[src/rtl/door_pkg.sv]
// Shared definitions for the door motion supervisor.
//   state_t          : supervisor FSM states (3-bit)
//   *_DEF constants  : default timing parameters
package door_pkg;

    typedef enum logic [2:0] {
        IDLE      = 3'd0,
        START     = 3'd1,
        WAIT_MOVE = 3'd2,
        MOVING    = 3'd3,
        STOP_FLT  = 3'd4,
        STOP_REV  = 3'd5,
        REVERSE   = 3'd6,
        FAULT     = 3'd7
    } state_t;

    localparam int DEBOUNCE_DEF     = 4;
    localparam int MOVE_TIMEOUT_DEF = 1000;
    localparam int AUTO_CLOSE_DEF   = 500;
    localparam int CNT_W_DEF        = 16;

endpackage

[src/rtl/btn_debounce.sv]
// Button debouncer.
//   CLK, RST    : clock, asynchronous active-low reset
//   raw         : raw button level, CLK-synchronous
//   level       : debounced level (accepted after DEBOUNCE stable cycles)
//   rise_pulse  : one-cycle pulse when the debounced level goes high
module btn_debounce
    import door_pkg::*;
#(
    parameter int DEBOUNCE = DEBOUNCE_DEF
) (
    input  logic CLK,
    input  logic RST,
    input  logic raw,
    output logic level,
    output logic rise_pulse
);

    localparam int CW = $clog2(DEBOUNCE + 1);

    logic [CW-1:0] cnt;

    // The counter only runs while raw differs from the accepted level, so any
    // return to the old level restarts the stability window.
    always_ff @(posedge CLK or negedge RST) begin
        if (!RST) begin
            level      <= 1'b0;
            rise_pulse <= 1'b0;
            cnt        <= '0;
        end else begin
            rise_pulse <= 1'b0;
            if (raw == level) begin
                cnt <= '0;
            end else if (cnt == CW'(DEBOUNCE - 1)) begin
                level      <= raw;
                rise_pulse <= raw;
                cnt        <= '0;
            end else begin
                cnt <= cnt + 1'b1;
            end
        end
    end

endmodule

[src/rtl/door_motion_supervisor.sv]
// Supervisor between user inputs / limit sensors and the garage-door motor
// controller. Debounces and merges button requests, issues Activate pulses,
// overrides the limit lines to stop or reverse the controller, and adds
// auto-close, obstruction reversal, a motion watchdog and a sticky fault.
//   CLK, RST             : clock, asynchronous active-low reset
//   Wall_Btn, Remote_Btn : raw buttons
//   Obstruct             : photo-beam blocked
//   Auto_En              : auto-close enable
//   UP_Max_i, DN_Max_i   : physical limit sensors
//   UP_M, DN_M           : controller motor outputs
//   Activate             : activate request to controller (registered)
//   UP_Max_o, DN_Max_o   : limits to controller (sensor or forced value)
//   Busy                 : supervisor not idle (registered)
//   Fault                : sticky fault (registered)
module door_motion_supervisor
    import door_pkg::*;
#(
    parameter int DEBOUNCE     = DEBOUNCE_DEF,
    parameter int MOVE_TIMEOUT = MOVE_TIMEOUT_DEF,
    parameter int AUTO_CLOSE   = AUTO_CLOSE_DEF,
    parameter int CNT_W        = CNT_W_DEF
) (
    input  logic CLK,
    input  logic RST,
    input  logic Wall_Btn,
    input  logic Remote_Btn,
    input  logic Obstruct,
    input  logic Auto_En,
    input  logic UP_Max_i,
    input  logic DN_Max_i,
    input  logic UP_M,
    input  logic DN_M,
    output logic Activate,
    output logic UP_Max_o,
    output logic DN_Max_o,
    output logic Busy,
    output logic Fault
);

    localparam logic [CNT_W-1:0] MOVE_LAST = CNT_W'(MOVE_TIMEOUT - 1);
    localparam logic [CNT_W-1:0] AC_LAST   = CNT_W'(AUTO_CLOSE - 1);
    localparam logic [CNT_W-1:0] WAIT_LAST = CNT_W'(1);

    state_t           state;
    logic [CNT_W-1:0] timer;
    logic             obstructed;
    logic             force_up, force_dn;
    logic             up_val, dn_val;

    logic wall_level, wall_rise, remote_level, remote_rise;
    logic user_req, ac_run, ac_fire, req;

    btn_debounce #(.DEBOUNCE(DEBOUNCE)) u_wall (
        .CLK(CLK), .RST(RST), .raw(Wall_Btn),
        .level(wall_level), .rise_pulse(wall_rise)
    );

    btn_debounce #(.DEBOUNCE(DEBOUNCE)) u_remote (
        .CLK(CLK), .RST(RST), .raw(Remote_Btn),
        .level(remote_level), .rise_pulse(remote_rise)
    );

    // A press while the other button is already held down belongs to the
    // same user action; simultaneous rises collapse into one request.
    assign user_req = (wall_rise   & ~(remote_level & ~remote_rise))
                    | (remote_rise & ~(wall_level   & ~wall_rise));

    assign ac_run  = (state == IDLE) && UP_Max_i && Auto_En && !Obstruct && !obstructed;
    assign ac_fire = ac_run && (timer == AC_LAST);
    assign req     = user_req || ac_fire;

    assign UP_Max_o = force_up ? up_val : UP_Max_i;
    assign DN_Max_o = force_dn ? dn_val : DN_Max_i;

    always_ff @(posedge CLK or negedge RST) begin
        if (!RST) begin
            state      <= IDLE;
            timer      <= '0;
            obstructed <= 1'b0;
            force_up   <= 1'b0;
            force_dn   <= 1'b0;
            up_val     <= 1'b0;
            dn_val     <= 1'b0;
            Activate   <= 1'b0;
            Busy       <= 1'b0;
            Fault      <= 1'b0;
        end else begin
            Activate <= 1'b0;
            case (state)
                IDLE: begin
                    if (user_req) obstructed <= 1'b0;
                    if (req && !(UP_Max_i && Obstruct)) begin
                        timer <= '0;
                        Busy  <= 1'b1;
                        if (UP_Max_i && DN_Max_i) begin
                            state <= FAULT;
                            Fault <= 1'b1;
                        end else begin
                            state    <= START;
                            Activate <= 1'b1;
                            // Mid-travel: present "open" so the controller closes.
                            if (!UP_Max_i && !DN_Max_i) begin
                                force_up <= 1'b1;
                                up_val   <= 1'b1;
                                force_dn <= 1'b1;
                                dn_val   <= 1'b0;
                            end
                        end
                    end else if (ac_run) begin
                        timer <= timer + 1'b1;
                    end else begin
                        timer <= '0;
                    end
                end
                START: begin
                    state    <= WAIT_MOVE;
                    force_up <= 1'b0;
                    force_dn <= 1'b0;
                    timer    <= '0;
                end
                WAIT_MOVE: begin
                    if (UP_M || DN_M) begin
                        state <= MOVING;
                        timer <= '0;
                    end else if (timer == WAIT_LAST) begin
                        state <= FAULT;
                        Fault <= 1'b1;
                    end else begin
                        timer <= timer + 1'b1;
                    end
                end
                MOVING: begin
                    if (timer == MOVE_LAST) begin
                        state    <= STOP_FLT;
                        force_up <= 1'b1;
                        up_val   <= 1'b1;
                        force_dn <= 1'b1;
                        dn_val   <= 1'b1;
                    end else if (Obstruct && DN_M) begin
                        state      <= STOP_REV;
                        obstructed <= 1'b1;
                        force_up   <= 1'b1;
                        up_val     <= 1'b1;
                        force_dn   <= 1'b1;
                        dn_val     <= 1'b1;
                    end else if (!UP_M && !DN_M) begin
                        state <= IDLE;
                        Busy  <= 1'b0;
                        timer <= '0;
                    end else begin
                        timer <= timer + 1'b1;
                    end
                end
                STOP_FLT: begin
                    state    <= FAULT;
                    Fault    <= 1'b1;
                    force_up <= 1'b0;
                    force_dn <= 1'b0;
                end
                STOP_REV: begin
                    // Controller is now stopped at a "closed" view; reopen it.
                    state    <= REVERSE;
                    up_val   <= 1'b0;
                    dn_val   <= 1'b1;
                    Activate <= 1'b1;
                end
                REVERSE: begin
                    state    <= WAIT_MOVE;
                    force_up <= 1'b0;
                    force_dn <= 1'b0;
                    timer    <= '0;
                end
                FAULT: begin
                    state <= FAULT;
                end
                default: state <= FAULT;
            endcase
        end
    end

endmodule

[config.mk]
export PLATFORM = asap7
export DESIGN_NAME = door_motion_supervisor
export DESIGN_NICKNAME = d
export VERILOG_FILES = /design/src/rtl/door_pkg.sv /design/src/rtl/btn_debounce.sv /design/src/rtl/door_motion_supervisor.sv
export SDC_FILE = /design/constraint.sdc
export NUM_CORES = 1
export LEC_CHECK = 0
export ABC_AREA = 1
export BUFFER_PORTS_ARGS = -buffer_cell BUFx2_ASAP7_75t_R
export CAP_MARGIN = 20
export CORE_ASPECT_RATIO = 0.7
export CORE_MARGIN = 1
export CORE_UTILIZATION = 66
export CORNER = WC
export DETAILED_ROUTE_END_ITERATION = 10
export GPL_TIMING_DRIVEN = 0
export PLACE_DENSITY = 0.86
export REMOVE_ABC_BUFFERS = 1
export SLEW_MARGIN = 20
export SYNTH_ARGS = -nofsm -noshare
export SYNTH_HDL_FRONTEND = slang
export SYNTH_SLANG_ARGS = --single-unit
[constraint.sdc]
# times in ps, capacitances in fF
create_clock -name CLK -period 968 [get_ports CLK]
set_input_delay 96.8 -clock CLK [delete_from_list [all_inputs] [get_ports CLK]]
set_output_delay 96.8 -clock CLK [all_outputs]
set_load 5 [all_outputs]
==> impl_table.tex <==
\begin{tabular}{lr}
\hline
Metric & Value \\
\hline
\multicolumn{2}{l}{\textbf{Worst setup path}} \\
\quad Largest fanout on the critical path & 8 \\
\quad Worst path arrival time & 577 ps \\
\quad Category of the most critical setup path & register to register \\
\quad Register-to-register path setup slack & 441 ps \\
\quad Crit path top cell by count & OAI21x1 \\
\quad Required time at the worst-slack endpoint & 1018 ps \\
\quad Reg2reg start & state[1]\$\_DFFE\_PN0P\_ \\
\quad Element type at the critical path end & register \\
\quad Worst-path cell with the longest stage delay & DFFASRHQNx1 \\
\quad CP startpoint kind & register \\
\quad R2R cell count & 6 \\
\quad Ordered cell list for the critical path & AND3x1 > NAND2x1 > OAI21x1 > OAI21x1 > NOR2x2 > NOR3x2 \\
\quad Endpoint of the most critical register-to-register path & timer[2]\$\_DFFE\_PN0P\_ \\
\quad Delay of the slowest critical-path stage & between 100 and 150 ps \\
\multicolumn{2}{l}{\textbf{Layout}} \\
\quad Filler-free cell count of the finished design & 402 \\
\quad Fillers & between 300 and 400 \\
\quad Final core utilization & between 70\% and 80\% \\
\quad Most used cells in the layout excluding fill and tap cells & NOR2x1, NAND2x1, INVx1 \\
\quad Multi-input gate area & 22.37 um\^{}2 \\
\quad Fraction of final layout cells sized beyond drive strength 1 & 21.63\% \\
\quad Number of nets in the layout & $\sim$370 \\
\quad Area grow syn2layout & 12.39\% \\
\quad Antenna diode instance count & 0 \\
\quad FF+latch area & 13.65 um\^{}2 \\
\quad Most common library cell in the layout ignoring fill and taps & NOR2x1 \\
\multicolumn{2}{l}{\textbf{Place}} \\
\quad Final estimated routing congestion in global placement & 0.5554 \\
\quad \# placed instances & 389 \\
\quad Half-perimeter wire length after detailed placement & approximately 520 um \\
\quad Buffers on Ports & 14 \\
\multicolumn{2}{l}{\textbf{Yosys}} \\
\quad Primary FF master, synth & DFFASRHQNx1 \\
\quad Number of instances in the synthesized netlist & 298 \\
\quad Count of distinct cell types in the synthesized netlist & 31 \\
\quad Synth Register Bits & 36 \\
\quad Top cell type's share of synthesized area & between 30\% and 40\% \\
\quad Sequential share of the synthesized area & 35.14\% \\
\quad Avg Synthesized Cell Area & 0.1303 um\^{}2 \\
\quad Top cells by area, synth & DFFASRHQNx1, NOR2x1, NAND2x1 \\
\quad Cell taking the most area after synthesis & DFFASRHQNx1 \\
\quad Synth Cell Area & 38.84 um\^{}2 \\
\quad Fraction of registers with async set/reset & 100.0\% \\
\quad Synth warnings & 1 \\
\multicolumn{2}{l}{\textbf{Drt}} \\
\quad Number of nets with antenna violations after routing & 0 \\
\quad Number of DRC markers after the initial detailed-route iteration & 34 \\
\quad Per-cell routed wire length & 1.562 um \\
\quad Via total after detailed routing & 2548 \\
\quad Final wirelength & 628 um \\
\quad Remaining design rule violation count & 0 \\
\quad Router iterations before antenna repair & 3 \\
\quad Vias per inst & approximately 6.3 \\
\multicolumn{2}{l}{\textbf{STA}} \\
\quad Count of endpoints failing hold in the final timing report & 0 \\
\quad Fin crit period & 527.1 ps \\
\quad Crit share post-route & between 50\% and 60\% \\
\quad Total negative slack & 0 ps \\
\quad Final setup violating endpoints & 0 \\
\quad Worst clock skew & 9.007 ps \\
\quad Max Transition Viols Final & 0 \\
\quad Peak Freq & approximately 1900 MHz \\
\quad Worst-case headroom to the max-slew limit & about 62\% \\
\quad Setup repair after global routing missed its margin & false \\
\quad Slew at the pin closest to its max-slew limit & $\sim$120 ps \\
\multicolumn{2}{l}{\textbf{CTS}} \\
\quad \# clock sinks & 36 \\
\quad Gates resized, CTS repair & 0 \\
\quad CTS tree & built \\
\quad Clock root cell & BUFx2 \\
\quad Longest Clk Path Bufs & 2 \\
\quad Clock transition at the registers of the reported paths & 54 ps \\
\quad Insertion delay of the later-clocked pin in the worst-skew pair & $\sim$80 ps \\
\quad H-Tree Depth & 2 \\
\quad Cts bufs inserted & 5 \\
\multicolumn{2}{l}{\textbf{Floorplan}} \\
\quad Floorplan die height & 8.418 um \\
\quad Number of placement rows & 23 \\
\quad Floorplan Core Area & roughly 57 um\^{}2 \\
\quad Chip Width & 11.17 um \\
\quad Full die area & 94.02 um\^{}2 \\
\quad Number of top-level design ports & 15 \\
\quad Initial standard-cell utilization of the core & 68.54\% \\
\multicolumn{2}{l}{\textbf{GRT}} \\
\quad Maximum number of pins on one net before global-route repair & 37 \\
\quad Grt ovf & 0 \\
\quad Global-route wire length before repair & 1077 um \\
\quad Via count of the first global-routing pass & 2418 \\
\quad GRT Total Usage & 9.002\% \\
\multicolumn{2}{l}{\textbf{Run}} \\
\quad Count of maximum capacitance violations & 0 \\
\multicolumn{2}{l}{\textbf{Pwr}} \\
\quad Power per standard cell area & 3579 nW/um\^{}2 \\
\quad Leakage power & 426.4 nW \\
\quad Worst-case vdd ir drop & 0.001540 V \\
\multicolumn{2}{l}{\textbf{Status}} \\
\quad Status & finished clean \\
\multicolumn{2}{l}{\textbf{Worst hold path}} \\
\quad Type of the worst min-delay path & input port to async pin \\
\hline
\end{tabular}
## how the worst max path moves through the flow
stage	start	end	slack [ps]	depth (start not counted)
after global placement	state[1]$_DFFE_PN0P_	timer[1]$_DFFE_PN0P_	397	7
after detailed placement	state[0]$_DFFE_PN0P_	timer[5]$_DFFE_PN0P_	397	8
after CTS	state[0]$_DFFE_PN0P_	timer[5]$_DFFE_PN0P_	388	8
final	state[1]$_DFFE_PN0P_	timer[2]$_DFFE_PN0P_	441	6
after floorplan	state[0]$_DFFE_PN0P_	timer[1]$_DFFE_PN0P_	439	7
after global routing	state[1]$_DFFE_PN0P_	timer[2]$_DFFE_PN0P_	422	6
## flip-flops by register name, indices dropped and copies added, names as in the netlist
register             cells
timer                   16
u_remote.cnt             3
dn_val                   1
Fault                    1
obstructed               1
Busy                     1
u_wall.rise_pulse        1
state                    3
u_remote.level           1
u_wall.level             1
u_wall.cnt               3
u_remote.rise_pulse      1
up_val                   1
force_dn                 1
Activate                 1
## metrics by stage
stage,cell area (um^2),hold slack (ps),setup WS (ps),power [mW]
global placement,42.18,94.46,397.2,0.1331
detailed placement,42.18,94.47,396.7,0.1344
global route,43.65,18.60,421.6,0.1629
finish,43.65,24.18,440.9,0.1562
CTS,42.91,37.25,388.0,0.1542
floorplan,39.82,68.55,439.3,0.1226
## cell type report
cell class	count	area share, %
repair buffers	19	4.041
multi-input cells	211	51.24
inverters	46	5.110
clock buffers	6	1.303
flip-flops and latches	36	31.26
well taps	46	3.073
clock inverters	2	0.3674
tie cells	36	3.607
## cell families (layout without fill, tap and decap cells)
| family | after synthesis | in the layout | share of synthesized area [%] |
|---|---|---|---|
| AOI/OAI and AO/OA | 57 | 57 | 16.18 |
| xor gates and xnor gates | 3 | 3 | 1.239 |
| buffers and inverters | 50 | 73 | 7.170 |
| DFF | 36 | 36 | 35.14 |
| other | 1 | 36 | 0.1126 |
| and+or+nand+nor | 151 | 151 | 40.17 |
## where the power goes
part	switching [mW]	internal (mW)	total [mW]
clock network	0.0119	0.00832	0.0202
registers	0.00902	0.0360	0.0451
logic	0.0552	0.0354	0.0909
total	0.0761	0.0797	0.156
## metal layers
metal / vias up / routed length [um] / GRT usage (%)
M7: - / 0 / 0
M1: 1019 / - / -
M6: 0 / 0 / 0
M5: 0 / 14 / 2.190
M2: 1385 / 253 / 23.32
M4: 14 / 70 / 2.499
M3: 130 / 289 / 16.28
## synth_stat cells (3+ instances only)
cell type and n:
NAND2x2 7, BUFx6f 3, AND3x1 18, OAI21x1 15, DFFASRHQNx1 36, NOR2x1 43
XOR2x2 3, OA21x2 5, INVx1 38, NOR3x1 6, NOR2x2 9, INVx2 4
AND2x2 12, NAND2x1 39, AO21x1 16, AOI21x1 18, NAND3x1 7
## critical path: cells and delay by family (launching register included)
family,cells,cell delay (ps)
and+or+nand+nor,4,249
DFF,1,141
AOI/OAI and AO/OA,2,103
## timing repair
item,in CTS,in global routing
setup buffers,0,0
hold buffers,0,1
endpoints found under the hold margin,0,4
No activity file was read; power rests on OpenSTA's default activity.
